$ cat src/rtl/alu_arbiter_if.sv
// rtl/alu_arbiter_if.sv - one requester's operation request and result response channels
interface alu_arbiter_if #(
    parameter int WIDTH = 32,
    parameter int OPW   = 4
);
    logic             req_valid;
    logic             req_ready;
    logic [OPW-1:0]   req_op;
    logic [WIDTH-1:0] req_a;
    logic [WIDTH-1:0] req_b;
    logic             rsp_valid;
    logic             rsp_ready;
    logic [WIDTH-1:0] rsp_result;
    logic             rsp_zero;

    modport master (
        output req_valid, req_op, req_a, req_b, rsp_ready,
        input  req_ready, rsp_valid, rsp_result, rsp_zero
    );

    modport slave (
        input  req_valid, req_op, req_a, req_b, rsp_ready,
        output req_ready, rsp_valid, rsp_result, rsp_zero
    );
endinterface

$ cat src/rtl/alu_arbiter.sv
// rtl/alu_arbiter.sv - round-robin sharing of one fixed-latency ALU between two requesters
module alu_arbiter #(
    parameter int WIDTH   = 32,
    parameter int OPW     = 4,
    parameter int ALU_LAT = 2
) (
    input  logic             clk,
    input  logic             rst_n,
    alu_arbiter_if.slave     port0,
    alu_arbiter_if.slave     port1,
    output logic [WIDTH-1:0] alu_a,
    output logic [WIDTH-1:0] alu_b,
    output logic [OPW-1:0]   alu_op,
    input  logic [WIDTH-1:0] alu_result,
    input  logic             alu_zero,
    output logic             busy
);

    typedef enum logic [1:0] {IDLE, EXEC, RESP} state_t;

    state_t           state, state_nxt;
    logic             rr_ptr;
    logic             owner;
    logic [3:0]       counter;
    logic             grant;
    logic             ready0, ready1;
    logic             accept;
    logic             capture;
    logic             rsp_take;
    logic             rsp_valid0, rsp_valid1;
    logic [WIDTH-1:0] rsp_result0, rsp_result1;
    logic             rsp_zero0, rsp_zero1;

    // Grant: a lone requester wins outright; on contention rr_ptr picks the port.
    always_comb begin
        grant = 1'b0;
        if (port0.req_valid && port1.req_valid) begin
            grant = rr_ptr;
        end else begin
            grant = port1.req_valid;
        end
    end

    // Next-state and handshake decode; ready is masked by rst_n so nothing
    // looks accepted while reset is held.
    always_comb begin
        state_nxt = state;
        ready0    = 1'b0;
        ready1    = 1'b0;
        accept    = 1'b0;
        capture   = 1'b0;
        rsp_take  = 1'b0;
        case (state)
            IDLE: begin
                ready0 = rst_n && !grant && port0.req_valid;
                ready1 = rst_n && grant && port1.req_valid;
                if (ready0 || ready1) begin
                    accept    = 1'b1;
                    state_nxt = EXEC;
                end
            end
            EXEC: begin
                if (counter == 4'd1) begin
                    capture   = 1'b1;
                    state_nxt = RESP;
                end
            end
            RESP: begin
                rsp_take = owner ? port1.rsp_ready : port0.rsp_ready;
                if (rsp_take) begin
                    state_nxt = IDLE;
                end
            end
            default: state_nxt = IDLE;
        endcase
    end

    // State register.
    always_ff @(posedge clk or negedge rst_n) begin
        if (!rst_n) begin
            state <= IDLE;
        end else begin
            state <= state_nxt;
        end
    end

    // Operand latch, latency counter, result capture and pointer update.
    always_ff @(posedge clk or negedge rst_n) begin
        if (!rst_n) begin
            rr_ptr      <= 1'b0;
            owner       <= 1'b0;
            counter     <= 4'd0;
            alu_a       <= '0;
            alu_b       <= '0;
            alu_op      <= '0;
            rsp_valid0  <= 1'b0;
            rsp_valid1  <= 1'b0;
            rsp_result0 <= '0;
            rsp_result1 <= '0;
            rsp_zero0   <= 1'b0;
            rsp_zero1   <= 1'b0;
        end else begin
            if (accept) begin
                owner   <= grant;
                counter <= 4'(ALU_LAT);
                alu_op  <= grant ? port1.req_op : port0.req_op;
                alu_a   <= grant ? port1.req_a  : port0.req_a;
                alu_b   <= grant ? port1.req_b  : port0.req_b;
            end else if (state == EXEC) begin
                counter <= counter - 4'd1;
            end
            if (capture) begin
                if (owner) begin
                    rsp_valid1  <= 1'b1;
                    rsp_result1 <= alu_result;
                    rsp_zero1   <= alu_zero;
                end else begin
                    rsp_valid0  <= 1'b1;
                    rsp_result0 <= alu_result;
                    rsp_zero0   <= alu_zero;
                end
            end
            if (rsp_take) begin
                rsp_valid0 <= 1'b0;
                rsp_valid1 <= 1'b0;
                rr_ptr     <= ~owner;
            end
        end
    end

    assign busy             = (state != IDLE);
    assign port0.req_ready  = ready0;
    assign port1.req_ready  = ready1;
    assign port0.rsp_valid  = rsp_valid0;
    assign port1.rsp_valid  = rsp_valid1;
    assign port0.rsp_result = rsp_result0;
    assign port1.rsp_result = rsp_result1;
    assign port0.rsp_zero   = rsp_zero0;
    assign port1.rsp_zero   = rsp_zero1;

endmodule

$ cat src/flat_wrapper.sv
// flat-port wrapper written by rule: the top's interface ports become plain ports
module alu_arbiter_flat 
#(
    parameter int WIDTH   = 32,
    parameter int OPW     = 4,
    parameter int ALU_LAT = 2
)
  (clk, rst_n, alu_a, alu_b, alu_op, alu_result, alu_zero, busy, port0_req_valid, port0_req_op, port0_req_a, port0_req_b, port0_rsp_ready, port0_req_ready, port0_rsp_valid, port0_rsp_result, port0_rsp_zero, port1_req_valid, port1_req_op, port1_req_a, port1_req_b, port1_rsp_ready, port1_req_ready, port1_rsp_valid, port1_rsp_result, port1_rsp_zero);
  alu_arbiter_if #(.WIDTH(WIDTH), .OPW(OPW)) port0_i ();
  alu_arbiter_if #(.WIDTH(WIDTH), .OPW(OPW)) port1_i ();
  input  logic clk;
  input  logic rst_n;
  output logic [WIDTH-1:0] alu_a;
  output logic [WIDTH-1:0] alu_b;
  output logic [OPW-1:0] alu_op;
  input  logic [WIDTH-1:0] alu_result;
  input  logic alu_zero;
  output logic busy;
  input wire logic [$bits(port0_i.req_valid)-1:0] port0_req_valid;
  input wire logic [$bits(port0_i.req_op)-1:0] port0_req_op;
  input wire logic [$bits(port0_i.req_a)-1:0] port0_req_a;
  input wire logic [$bits(port0_i.req_b)-1:0] port0_req_b;
  input wire logic [$bits(port0_i.rsp_ready)-1:0] port0_rsp_ready;
  output wire logic [$bits(port0_i.req_ready)-1:0] port0_req_ready;
  output wire logic [$bits(port0_i.rsp_valid)-1:0] port0_rsp_valid;
  output wire logic [$bits(port0_i.rsp_result)-1:0] port0_rsp_result;
  output wire logic [$bits(port0_i.rsp_zero)-1:0] port0_rsp_zero;
  input wire logic [$bits(port1_i.req_valid)-1:0] port1_req_valid;
  input wire logic [$bits(port1_i.req_op)-1:0] port1_req_op;
  input wire logic [$bits(port1_i.req_a)-1:0] port1_req_a;
  input wire logic [$bits(port1_i.req_b)-1:0] port1_req_b;
  input wire logic [$bits(port1_i.rsp_ready)-1:0] port1_rsp_ready;
  output wire logic [$bits(port1_i.req_ready)-1:0] port1_req_ready;
  output wire logic [$bits(port1_i.rsp_valid)-1:0] port1_rsp_valid;
  output wire logic [$bits(port1_i.rsp_result)-1:0] port1_rsp_result;
  output wire logic [$bits(port1_i.rsp_zero)-1:0] port1_rsp_zero;
  assign port0_i.req_valid = port0_req_valid;
  assign port0_i.req_op = port0_req_op;
  assign port0_i.req_a = port0_req_a;
  assign port0_i.req_b = port0_req_b;
  assign port0_i.rsp_ready = port0_rsp_ready;
  assign port0_req_ready = port0_i.req_ready;
  assign port0_rsp_valid = port0_i.rsp_valid;
  assign port0_rsp_result = port0_i.rsp_result;
  assign port0_rsp_zero = port0_i.rsp_zero;
  assign port1_i.req_valid = port1_req_valid;
  assign port1_i.req_op = port1_req_op;
  assign port1_i.req_a = port1_req_a;
  assign port1_i.req_b = port1_req_b;
  assign port1_i.rsp_ready = port1_rsp_ready;
  assign port1_req_ready = port1_i.req_ready;
  assign port1_rsp_valid = port1_i.rsp_valid;
  assign port1_rsp_result = port1_i.rsp_result;
  assign port1_rsp_zero = port1_i.rsp_zero;
  alu_arbiter #(.WIDTH(WIDTH), .OPW(OPW), .ALU_LAT(ALU_LAT)) u_core (.clk(clk), .rst_n(rst_n), .port0(port0_i), .port1(port1_i), .alu_a(alu_a), .alu_b(alu_b), .alu_op(alu_op), .alu_result(alu_result), .alu_zero(alu_zero), .busy(busy));
endmodule
$ cat config.mk
export PLATFORM = asap7
export DESIGN_NAME = alu_arbiter_flat
export DESIGN_NICKNAME = d
export VERILOG_FILES = /design/src/rtl/alu_arbiter_if.sv /design/src/rtl/alu_arbiter.sv /design/src/flat_wrapper.sv
export SDC_FILE = /design/constraint.sdc
export NUM_CORES = 1
export LEC_CHECK = 0
export ABC_AREA = 1
export BUFFER_PORTS_ARGS = -buffer_cell BUFx2_ASAP7_75t_R
export CORE_MARGIN = 2
export CORE_UTILIZATION = 50
export CORNER = BC
export CTS_BUF_LIST = BUFx8_ASAP7_75t_R
export DETAILED_ROUTE_END_ITERATION = 7
export PLACE_DENSITY = 0.76
export SKIP_CTS_REPAIR_TIMING = 1
export SLEW_MARGIN = 40
export SYNTH_ARGS = -nofsm -noshare
export SYNTH_HDL_FRONTEND = slang
export SYNTH_SLANG_ARGS = --single-unit
$ cat constraint.sdc
# times in ps, capacitances in fF
create_clock -name clk -period 655 [get_ports clk]
set_clock_uncertainty 5 [all_clocks]
set_input_delay 163.75 -clock clk [delete_from_list [all_inputs] [get_ports clk]]
set_output_delay 163.75 -clock clk [all_outputs]
set_load 1 [all_outputs]
; Word-level counts from Yosys, hierarchy flattened
; Cells that the tools add are included.
[classes]
add_sub_neg = 1
eq_ne = 7
muxes = 24
bitwise_logic = 1
reduce_logical = 17
[op_table]
columns = cell, n
row1 = 32-bit 2-to-1 mux, 2
row2 = 1-bit 2-to-1 mux, 15
row3 = 4-bit 2-to-1 mux, 3
row4 = 2-bit AND reduction, 4
row5 = 2-bit nonzero test, 4
row6 = 2-bit 2-to-1 mux, 3
row7 = "2-bit by 1-bit inequality test with 1-bit output, second input constant", 3
row8 = 2-bit one-hot mux with 3 select lines, 1
row9 = 1-bit logical AND, 5
row10 = "4-bit by 1-bit equality test with 1-bit output, second input constant", 1
row11 = "4-bit by 1-bit subtractor with 4-bit output, second input constant", 1
row12 = 3-bit AND reduction, 1
row13 = "2-bit by 1-bit equality test with 1-bit output, second input constant", 1
row14 = "2-bit equality test, second input constant", 1
row15 = 2-bit logical NOT, 1
row16 = "2-bit inequality test, second input constant", 1
row17 = 1-bit logical NOT, 1
row18 = 1-bit logical OR, 1
row19 = 1-bit NOT, 1
[totals]
regBits = 144
inputBits = 175
out_inout_bits = 139

; Logic depth before layout (Yosys ltp)
; Gate-level depths: netlist (run 1).
[logic_depth]
ltp_word = 9
mapped_depth = 8
depth_no_buf = 6

; Least setup slack after synthesis (run 1)
; No wires, ideal clock.
[synth_timing]
path_kind = input -> output
from = input port port1_req_valid
to = output port port0_req_ready
arrival_time_ps = 281.0
t_required_ps = 486.2
setup_slack_ps = 205.3
stages = 5
n_path_buf = 3
cell_sequence = BUFx2 -> NAND2x1 -> BUFx2 -> BUFx3 -> AND2x2
[synth_via]
elab_chain_cells = 6
[synth_rtl]
columns = item, line_no
row1 = from (decl), flat_wrapper.sv:28  ; input wire logic [$bits(port1_i.req_valid)-1:0] port1_req_valid;
row2 = 1-bit logical AND, alu_arbiter.sv:37  ; if (port0.req_valid && port1.req_valid) begin
row3 = 1-bit 2-to-1 mux (*), alu_arbiter.sv:37
row4 = 1-bit logical NOT (*), alu_arbiter.sv:55  ; ready0 = rst_n && !grant && port0.req_valid;
row5 = 1-bit logical AND (*) (2 in series), alu_arbiter.sv:55
row6 = 1-bit 2-to-1 mux (*), alu_arbiter.sv:53  ; case (state)
row7 = to (decl), flat_wrapper.sv:24  ; output wire logic [$bits(port0_i.req_ready)-1:0] port0_req_ready;
; Mark *: on every way between the ends. The rest lies on a longest branch, timed or not.

; Final worst setup path (run 1)
[layout_timing]
from = input port port1_req_valid
to = output port port1_req_ready
[layout_via]
elab_chain_cells = 5
[layout_rtl]
columns = item, line_no
row1 = 1-bit logical AND, alu_arbiter.sv:37
row2 = 1-bit 2-to-1 mux, alu_arbiter.sv:37
row3 = 1-bit logical AND, alu_arbiter.sv:56  ; ready1 = rst_n && grant && port1.req_valid;
row4 = 1-bit logical AND (*), alu_arbiter.sv:56
row5 = 1-bit 2-to-1 mux (*), alu_arbiter.sv:53
row6 = to (decl), flat_wrapper.sv:33  ; output wire logic [$bits(port1_i.req_ready)-1:0] port1_req_ready;
; Marks and branches as above.

==> impl_results.md, run 1 <==
* Status: finished clean
* Port buffer count at around 310
* Sinks on Clock Net at 144
* CP top delay family: buffers and inverters
* CTS tree: done
* Cells along the critical path: BUFx2, NAND2x2, INVx1, NAND2x1, INVx1, BUFx2
* Worst Path Class, Setup: in2out
* Drt total wl at about 3300 µm
* CP max-delay cell: NAND2x2
* DP HPWL at 2520 µm
* Die H at just over 20 µm
* Pwr dens at ~12000 mW/mm²
* Worst Path Arrival at 321 ps
* Vias in the first global route at 9098
* Synth top area share at 40.4%
* Share of cells above drive strength 1 at 25.6%
* Yosys cell types at 16
* H-tree levels at 4
* Max-cap viol count at 0
* Synthesized instance count at slightly above 1000
* Peak supply drop at ~5.5 mV
* Remaining global-route overflow at 0
* Total Neg Setup Slack at 0 ps
* M4 WL post-DR at just over 500 µm
* Clock transition at path regs at roughly 13 ps
* Initial Util at about 51%
* Crit. End Element: output pin
* Yosys top cell by area: DFFASRHQNx1
* Max-slew violations at 0
* Placer Congestion at between 0.5 and 0.6
* Pin count of the biggest net entering global routing at 70
* Tightest Pin Transition at 197 ps
* Final period util at 74.8%
* Fin area at 172 µm²
* Drt pass-1 iters at 4
* DRC at 0
* Placed Area at approximately 170 µm²
* Post-synthesis sequential area ratio at between 40% and 50%
* Synthesized area at between 100 and 150 µm²
* Die area at 418 µm²
* Site Rows at 60
* GRT Util Overall at a little under a tenth
* Syn. warnings at 1
* #FFs+latches synth at 144
* Syn Area/Cell at 0.134 µm²
* Clock Latency Late Sink at slightly below 50 ps
* # diodes at 0
* Rel. slew slack at a little under two fifths
* Setup Viol. Count Final at 0
* Via density at around 6.3
* Crit path time final at 490 ps
* Iter 0 DRT Violations at roughly 190
* Leakage at 87.8 nW
* Final hold vios at 0
* Crit path largest cell delay at 50 ps
* Critical Path RT at around 490 ps
* Detail Route Antenna Nets at 0
* Nets at about 1600
* Root buffer cell: BUFx8
* Startpoint Class: input pin
* Worst path bufs/invs at 4
* Number of CTS-inserted buffers at 17
* M3 WL post-DR at 1400 µm
* Via count at slightly below 10000
* Wire per inst at slightly above 2 µm
* Clock buffer depth at 2
* Area Growth Syn to Fin at 27.2%
* M2 WL at 1090 µm
* Die extent in x at between 20 and 25 µm
* Synth top area cells: DFFASRHQNx1 40%, NAND2x1 27%, NAND3x1 16%
* First-pass GRT wire length at just under 5000 µm
* CP max FO at 22
* RSZ-0062 raised after global routing: no
* Total chip power at 1.98 mW
* Achievable Freq at between 2000 and 2500 MHz
* Top Ports at 314
* Hold WC Path Type: reg2reg
* Core Area at 265 µm²
## registers in the layout (all words and copies together) (netlist names)
| register | count |
|---|---|
| u_core.alu_b | 32 |
| u_core.alu_op | 4 |
| u_core.port0.rsp_zero | 1 |
| u_core.port0.rsp_result | 32 |
| u_core.state | 2 |
| u_core.owner | 1 |
| u_core.rr_ptr | 1 |
| u_core.port0.rsp_valid | 1 |
| u_core.counter | 4 |
| u_core.port1.rsp_zero | 1 |
| u_core.port1.rsp_valid | 1 |
| u_core.port1.rsp_result | 32 |
| u_core.alu_a | 32 |
## synth_stat cells (all sizes together)
| cell type | instances |
|---|---|
| AO21 | 4 |
| AND2 | 2 |
| AOI21 | 5 |
| BUF | 65 |
| OAI21 | 68 |
| NOR3 | 1 |
| DFFASRHQN | 144 |
| NOR2 | 10 |
| TIEHI | 1 |
| AND3 | 1 |
| INV | 148 |
| XOR2 | 1 |
| OA21 | 1 |
| NAND2 | 423 |
| NAND3 | 135 |
## placed cells by master, fill, tap and decap left out, drive strengths merged
cell type,count
CKINVDC,8
OA21,1
INV,155
BUF,346
XOR2,1
AO21,4
TIEHI,144
NAND2,423
NAND3,135
AOI21,5
OAI21,68
NOR2,10
AND3,1
DFFASRHQN,144
AND2,2
NOR3,1
## worst paths after layout
check | start | to | slack, ps | depth (start not counted)
min in group asynchronous | rst_n | u_core.alu_a[6] | 115 | 1
max | port1_req_valid | port1_req_ready | 165 | 6
min | u_core.port1.rsp_valid | u_core.port1.rsp_valid | 35 | 1
min reg2reg | u_core.port1.rsp_valid | u_core.port1.rsp_valid | 35 | 1
max reg2reg | u_core.owner | u_core.port0.rsp_result[21] | 291 | 5
max in group asynchronous | rst_n | u_core.port1.rsp_zero | 394 | 2
## stage by stage
stage	hold slack, ps	instances	setup slack [ps]	util [%]
after floorplan	33.2	1152	205	-
after global placement	34.5	1533	163	62.1
after detailed placement	35.0	1535	164	62.3
after CTS	35.1	1567	164	64.7
after global routing	36.7	1568	156	64.8
final	34.7	1568	165	64.8
## layer usage
layer	vias to the layer above	global-route usage, %	share of wire, %
M7	-	0	0
M6	0	0	0
M5	0	4.39	7.8
M4	187	5.90	16
M3	664	16.2	43
M2	5219	19.7	33
M1	3746	-	-
## logic make-up (layout without fill, tap and decap cells)
kind of cell	Yosys count	in the layout	share of synthesized area, %
other	1	144	0.0324
DFF	144	144	40.4
AOI/OAI and AO/OA	78	78	6.64
xor gates and xnor gates	1	1	0.119
buffers and inverters	213	509	8.41
and+or+nand+nor	572	572	44.4
## where the power goes
| part | total [mW] | internal (mW) | leakage, nW | switching [mW] |
|---|---|---|---|---|
| combinational | 1.06 | 0.398 | 67.2 | 0.666 |
| sequential | 0.621 | 0.565 | 16.6 | 0.0564 |
| clock | 0.295 | 0.137 | 3.96 | 0.158 |
| total | 1.98 | 1.10 | 87.8 | 0.881 |
## layout make-up
class,count,area [µm²]
Inverter,148,6.50
Timing Repair Buffer,329,25.2
Tap cell,120,3.50
Tie cell,144,6.30
Clock buffer,17,2.97
Clock inverter,15,3.28
Sequential cell,144,54.6
Multi-Input combinational cell,651,69.4
Fill cell,1422,93.3
(Power assumes the default switching activity.)
==> inputs of run 2 (changes only) <==
--- a/config.mk
+++ b/config.mk
@@ -8,11 +8,11 @@
 export ABC_AREA = 1
 export BUFFER_PORTS_ARGS = -buffer_cell BUFx2_ASAP7_75t_R
 export CORE_MARGIN = 2
-export CORE_UTILIZATION = 50
+export CORE_UTILIZATION = 49
 export CORNER = BC
 export CTS_BUF_LIST = BUFx8_ASAP7_75t_R
 export DETAILED_ROUTE_END_ITERATION = 7
-export PLACE_DENSITY = 0.76
+export PLACE_DENSITY = 0.78
 export SKIP_CTS_REPAIR_TIMING = 1
 export SLEW_MARGIN = 40
 export SYNTH_ARGS = -nofsm -noshare
==> constraint.sdc (replaced) <==
# times in ps, capacitances in fF
create_clock -name clk -period 410 [get_ports clk]
set_clock_uncertainty 5 [all_clocks]
set_input_delay 102.5 -clock clk [delete_from_list [all_inputs] [get_ports clk]]
set_output_delay 102.5 -clock clk [all_outputs]
set_load 1 [all_outputs]
==> run 2 against run 1 <==
Worst setup slack got worse by 60 ps. Sequential cell count unchanged. Combinational power rose by 59%. Sequential power grew 60%. Utilization down 1.3 points. Largest cell class unchanged. Largest power group unchanged.
==> impl_results.md, run 2 (same netlist as run 1, synthesis figures left out) <==
* Area Growth Syn to Fin at 25.9%
* RSZ-0062 raised after global routing: no
* Leakage at slightly below 90 nW
* Nets at roughly 1600
* Critical Path RT at between 300 and 400 ps
* Post-Route Utilization at a little under two thirds
* Die area at approximately 420 µm²
* Critical register-to-register path startpoint: u_core.state[0]
* DP HPWL at around 2500 µm
* Total chip power at between 3 and 4 mW
* Clock transition at path regs at ~11 ps
* Status: finished clean
* Site Rows at 60
* Die extent in x at approximately 21 µm
* GRT Util Overall at a little over 9%
* Sinks on Clock Net at 144
* Hold WC Path Type: reg2reg
* Initial Util at approximately half
* Max-cap viol count at 0
* Commonest non-fill, non-tap cells in the layout: 420 x NAND2x1, 312 x BUFx2, 149 x INVx1, 144 x DFFASRHQNx1, 144 x TIEHIx1
* Worst Path Class, Setup: in2out
* Hold Startpoint: u_core.port0.rsp_valid
* Rel. slew slack at roughly half
* Crit. End Element: output pin
* Worst setup margin at roughly 100 ps
* Achievable Freq at 3270 MHz
* Crit path time final at roughly 300 ps
* Drt pass-1 iters at 3
* Root buffer cell: BUFx8
* Worst Path Arrival at 198 ps
* Total Neg Setup Slack at 0 ps
* Placer Congestion at between 0.5 and 0.6
* Final hold vios at 0
* # diodes at 0
* Pwr dens at ~18000 mW/mm²
* Worst Hold Depth at 1
* Detail Route Antenna Nets at 0
* Max-slew violations at 0
* Setup Viol. Count Final at 0
* Placement Setup Slack at a little under 100 ps
* Final period util at about 75%
* R2R setup slack at roughly 150 ps
* Crit Reg-Reg Endpoint: u_core.port0.rsp_result[13]
* Core Area at 268 µm²
* H-tree levels at 4
* Top Ports at 314
* Port buffer count at 313
* Fill cells at 1477
* Wire per inst at 2.09 µm
* Share of cells above drive strength 1 at 25.5%
* Clock buffer depth at 2
* Remaining global-route overflow at 0
* Tightest Pin Transition at between 150 and 200 ps
* Die H at around 20 µm
* Register area at about 55 µm²
* CTS tree: done
* Startpoint Class: input pin
* Iter 0 DRT Violations at 280
* Worst hold slack at roughly 35 ps
* Drt total wl at 3280 µm
* Clock Latency Late Sink at between 40 and 50 ps
* Pin count of the biggest net entering global routing at 73
* Via density at about 6.3
* R2R depth at 6
* Area occupied by multi-input gates at approximately 69 µm²
* DRC at 0
* First-pass GRT wire length at roughly 5000 µm
* Vias in the first global route at 9130
* Number of CTS-inserted buffers at 17
* Commonest non-fill, non-tap cell in the layout: NAND2x1
* Peak supply drop at 9.97 mV
* Via count at ~9900
* Hold EP: u_core.port0.rsp_valid
* CP max FO at 20
[run 2: cell types whose count changed in the layout (fill, tap and decap cells not counted), sizes merged]
cell,before,now
BUF,346,348
INV,155,161
CKINVDC,8,1
[run 2: worst max-delay path by stage]
stage / startpoint / endpoint / slack [ps] / depth (start not counted)
after floorplan: port1_req_valid / port0_req_ready / 83 / 5
final: rst_n / port0_req_ready / 104 / 5
after global routing: rst_n / port0_req_ready / 99 / 5
after global placement: rst_n / u_core.alu_a[8] / 101 / 7
after CTS: rst_n / port0_req_ready / 105 / 5
after detailed placement: rst_n / u_core.alu_a[7] / 97 / 7
[run 2: cell type report]
type / instances / share of cell area (%)
Multi-Input combinational cell: 651 / 40.8
Timing Repair Buffer: 330 / 14.9
Tie cell: 144 / 3.70
Sequential cell: 144 / 32.1
Tap cell: 120 / 2.06
Inverter: 148 / 3.82
Clock buffer: 18 / 1.85
Clock inverter: 14 / 0.763
[run 2: per-layer routing]
layer / global-route usage (%) / routed length (µm) / up-vias
M4: 5.63 / 479 / 189
M3: 15.7 / 1400 / 673
M5: 4.90 / 279 / 4
M7: 0 / 0 / -
M1: - / - / 3748
M2: 19.5 / 1120 / 5246
M6: 0 / 0 / 0
[run 2: critical path, cell delays in order]
cell and delay (ps):
BUFx3 23, NAND2x1 19, NOR2x1 15, AND2x2 19, BUFx2 14
[run 2: metrics by stage]
step	instances	area, µm²
after floorplan	1152	141
after global placement	1535	165
after detailed placement	1535	165
after CTS	1567	169
after global routing	1569	170
final	1569	170
[run 2: report_power, final]
group / total [mW] / internal (mW) / switching (mW) / leakage, nW
registers: 0.995 / 0.903 / 0.0919 / 16.6
logic: 1.69 / 0.624 / 1.06 / 67.0
clock network: 0.431 / 0.215 / 0.216 / 3.50
==> inputs of run 3 (changes only) <==
--- a/config.mk
+++ b/config.mk
@@ -5,10 +5,10 @@
 export SDC_FILE = /design/constraint.sdc
 export NUM_CORES = 1
 export LEC_CHECK = 0
-export ABC_AREA = 1
+export ABC_AREA = 0
 export BUFFER_PORTS_ARGS = -buffer_cell BUFx2_ASAP7_75t_R
 export CORE_MARGIN = 2
-export CORE_UTILIZATION = 49
+export CORE_UTILIZATION = 47
 export CORNER = BC
 export CTS_BUF_LIST = BUFx8_ASAP7_75t_R
 export DETAILED_ROUTE_END_ITERATION = 7
==> constraint.sdc (replaced) <==
# times in ps, capacitances in fF
create_clock -name clk -period 245 [get_ports clk]
set_clock_uncertainty 5 [all_clocks]
set_input_delay 61.25 -clock clk [delete_from_list [all_inputs] [get_ports clk]]
set_output_delay 61.25 -clock clk [all_outputs]
set_load 1 [all_outputs]
==> run 3 against run 2 <==
Combinational power is 22% higher. Design area decreased by 16%. Synthesized cell count shrank 22%. Clock power grew 81%. Wire length decreased by 12%. Worst hold slack lost 14 ps. Non-clock buffer count rose by 5. Area after synthesis shrank 22%. Power up 49%. Clock-buffer cell count stayed put.
==> impl_results.md, run 3 <==
* Via density at about 6.4
* Initial Util at roughly 48%
* Achievable Freq at between 4000 and 5000 MHz
* Clock transition at path regs at roughly 14 ps
* M4 WL post-DR at approximately 520 µm
* Top Ports at around 310
* Post-synth top flop: DFFASRHQNx1
* Die H at around 19 µm
* Peak supply drop at around 9.0 mV
* Rel. slew slack at ~63%
* Crit. End Element: output pin
* Placer Congestion at 0.565
* M2 WL at between 900 and 1000 µm
* Crit path time final at around 240 ps
* Yosys top cell by area: DFFASRHQNx1
* Worst Path Arrival at about 170 ps
* Die extent in x at 19.0 µm
* CP max FO at 4
* Sinks on Clock Net at 144
* Final cell count without fillers at 1346
* Drt pass-1 iters at 3
* DRC at 0
* Tightest Pin Transition at ~120 ps
* Synthesized area at around 110 µm²
* Syn Area/Cell at 0.135 µm²
* Total Neg Setup Slack at 0 ps
* Post-synth top cells: 144 x DFFASRHQNx1, 139 x INVx1, 137 x AND3x1, 137 x AO21x1, 78 x NAND2x1
* Critical Path RT at 179 ps
* Number of CTS-inserted buffers at 17
* Root buffer cell: BUFx8
* Iter 0 DRT Violations at 200
* Yosys cell types at 23
* Worst Path Class, Setup: reg2out
* Vias in the first global route at about 8000
* Detail Route Antenna Nets at 0
* Nets at 1398
* Wire per inst at 2.15 µm
* Count leader, synth: DFFASRHQNx1
* M3 WL post-DR at 1160 µm
* Final period util at 97.3%
* Cell Count Post-Placement at roughly 1300
* Status: finished clean
* Post-synthesis sequential area ratio at between 50% and 60%
* Pin count of the biggest net entering global routing at approximately 120
* H-tree levels at 4
* Area Growth Syn to Fin at 34.3%
* DP HPWL at between 2000 and 2500 µm
* Uppermost routed layer: M5
* Core Area at ~220 µm²
* Port buffer count at about 310
* Max-slew violations at 0
* Total chip power at 4.63 mW
* Syn. warnings at 1
* Setup Viol. Count Final at 0
* Post-Route Utilization at roughly 64%
* Startpoint Class: flop
* Pwr dens at between 30000 and 40000 mW/mm²
* Die area at 362 µm²
* Remaining global-route overflow at 0
* Via count at 8600
* First-pass GRT wire length at 4350 µm
* GRT Util Overall at a little under a tenth
* #FFs+latches synth at 144
* Commonest non-fill, non-tap cell in the layout: BUFx2
* # diodes at 0
* Share of cells above drive strength 1 at a little over a third
* Final hold vios at 0
* Clock Latency Late Sink at around 48 ps
* Leakage at 69.4 nW
* Max-cap viol count at 0
* Drt total wl at around 2900 µm
* Synth top area share at between 50% and 60%
* Site Rows at between 50 and 60
* Commonest non-fill, non-tap cells in the layout: 312 x BUFx2, 144 x DFFASRHQNx1, 144 x TIEHIx1, 139 x INVx1
* Hold WC Path Type: in2reg
* CTS tree: done
* Synthesized instance count at 784
* Clock buffer depth at 2
* Asr flop ratio synth at 100%
* Synth top area cells: DFFASRHQNx1 51%, AND3x1 11%, AO21x1 11%
* RSZ-0062 raised after global routing: no
==> run 3: per-layer routing <==
layer,global-route usage [%],vias to the layer above
M1,-,3260
M7,0,-
M2,19.3,4449
M6,0,0
M3,15.6,710
M5,4.58,0
M4,7.64,181
==> run 3: report_power, final <==
part / internal, mW / total [mW] / switching, mW / leakage, nW
clock network: 0.377 / 0.779 / 0.403 / 3.90
logic: 1.09 / 2.06 / 0.969 / 48.4
registers: 1.54 / 1.79 / 0.246 / 17.1
==> run 3: kinds of logic (layout without fill, tap and decap cells) <==
logic type | after synthesis | after routing | synth area share [%]
AO/OA/AOI/OAI | 216 | 216 | 19.1
XOR/XNOR | 2 | 2 | 0.303
buffers and inverters | 198 | 507 | 10.4
flip-flops | 144 | 144 | 51.5
other | 1 | 144 | 0.0413
AND/OR/NAND/NOR | 223 | 223 | 18.7
==> run 3: path summary, 6_finish.rpt <==
| check | start | to | slack, ps | depth (start not counted) |
|---|---|---|---|---|
| max | u_core.rr_ptr | port1_req_ready | 7 | 3 |
| min | alu_result[16] | u_core.port1.rsp_result[16] | 22 | 2 |
| max reg2reg | u_core.counter[1] | u_core.port1.rsp_result[16] | 33 | 5 |
| min reg2reg | u_core.port0.rsp_valid | u_core.port0.rsp_valid | 35 | 1 |
| max in group asynchronous | rst_n | u_core.port1.rsp_result[25] | 99 | 4 |
| min in group asynchronous | rst_n | u_core.port0.rsp_result[16] | 22 | 2 |
==> run 3: critical path: stages, from the launching register on <==
cell         delay [ps]
DFFASRHQNx1          58
NAND2x2              24
AND3x1               24
BUFx2                16
==> run 3: area by class of cell <==
cell class | count | area, µm²
fill | 1253 | 79.8
sequential | 144 | 54.6
multi-input combinational | 441 | 40.5
timing repair buffer | 335 | 25.6
tie | 144 | 6.30
inverter | 140 | 6.14
tap | 110 | 3.21
clock buffer | 18 | 3.15
clock inverter | 14 | 2.92
==> run 3: metrics by stage <==
step                      cell area [µm²]  hold slack, ps  setup slack, ps
after global placement                136            34.6             37.6
after CTS                             142            21.1             1.01
after floorplan                       112            33.2             13.8
final                                 142            21.8             6.65
after detailed placement              136            35.0             36.5
after global routing                  142            19.5            0.228
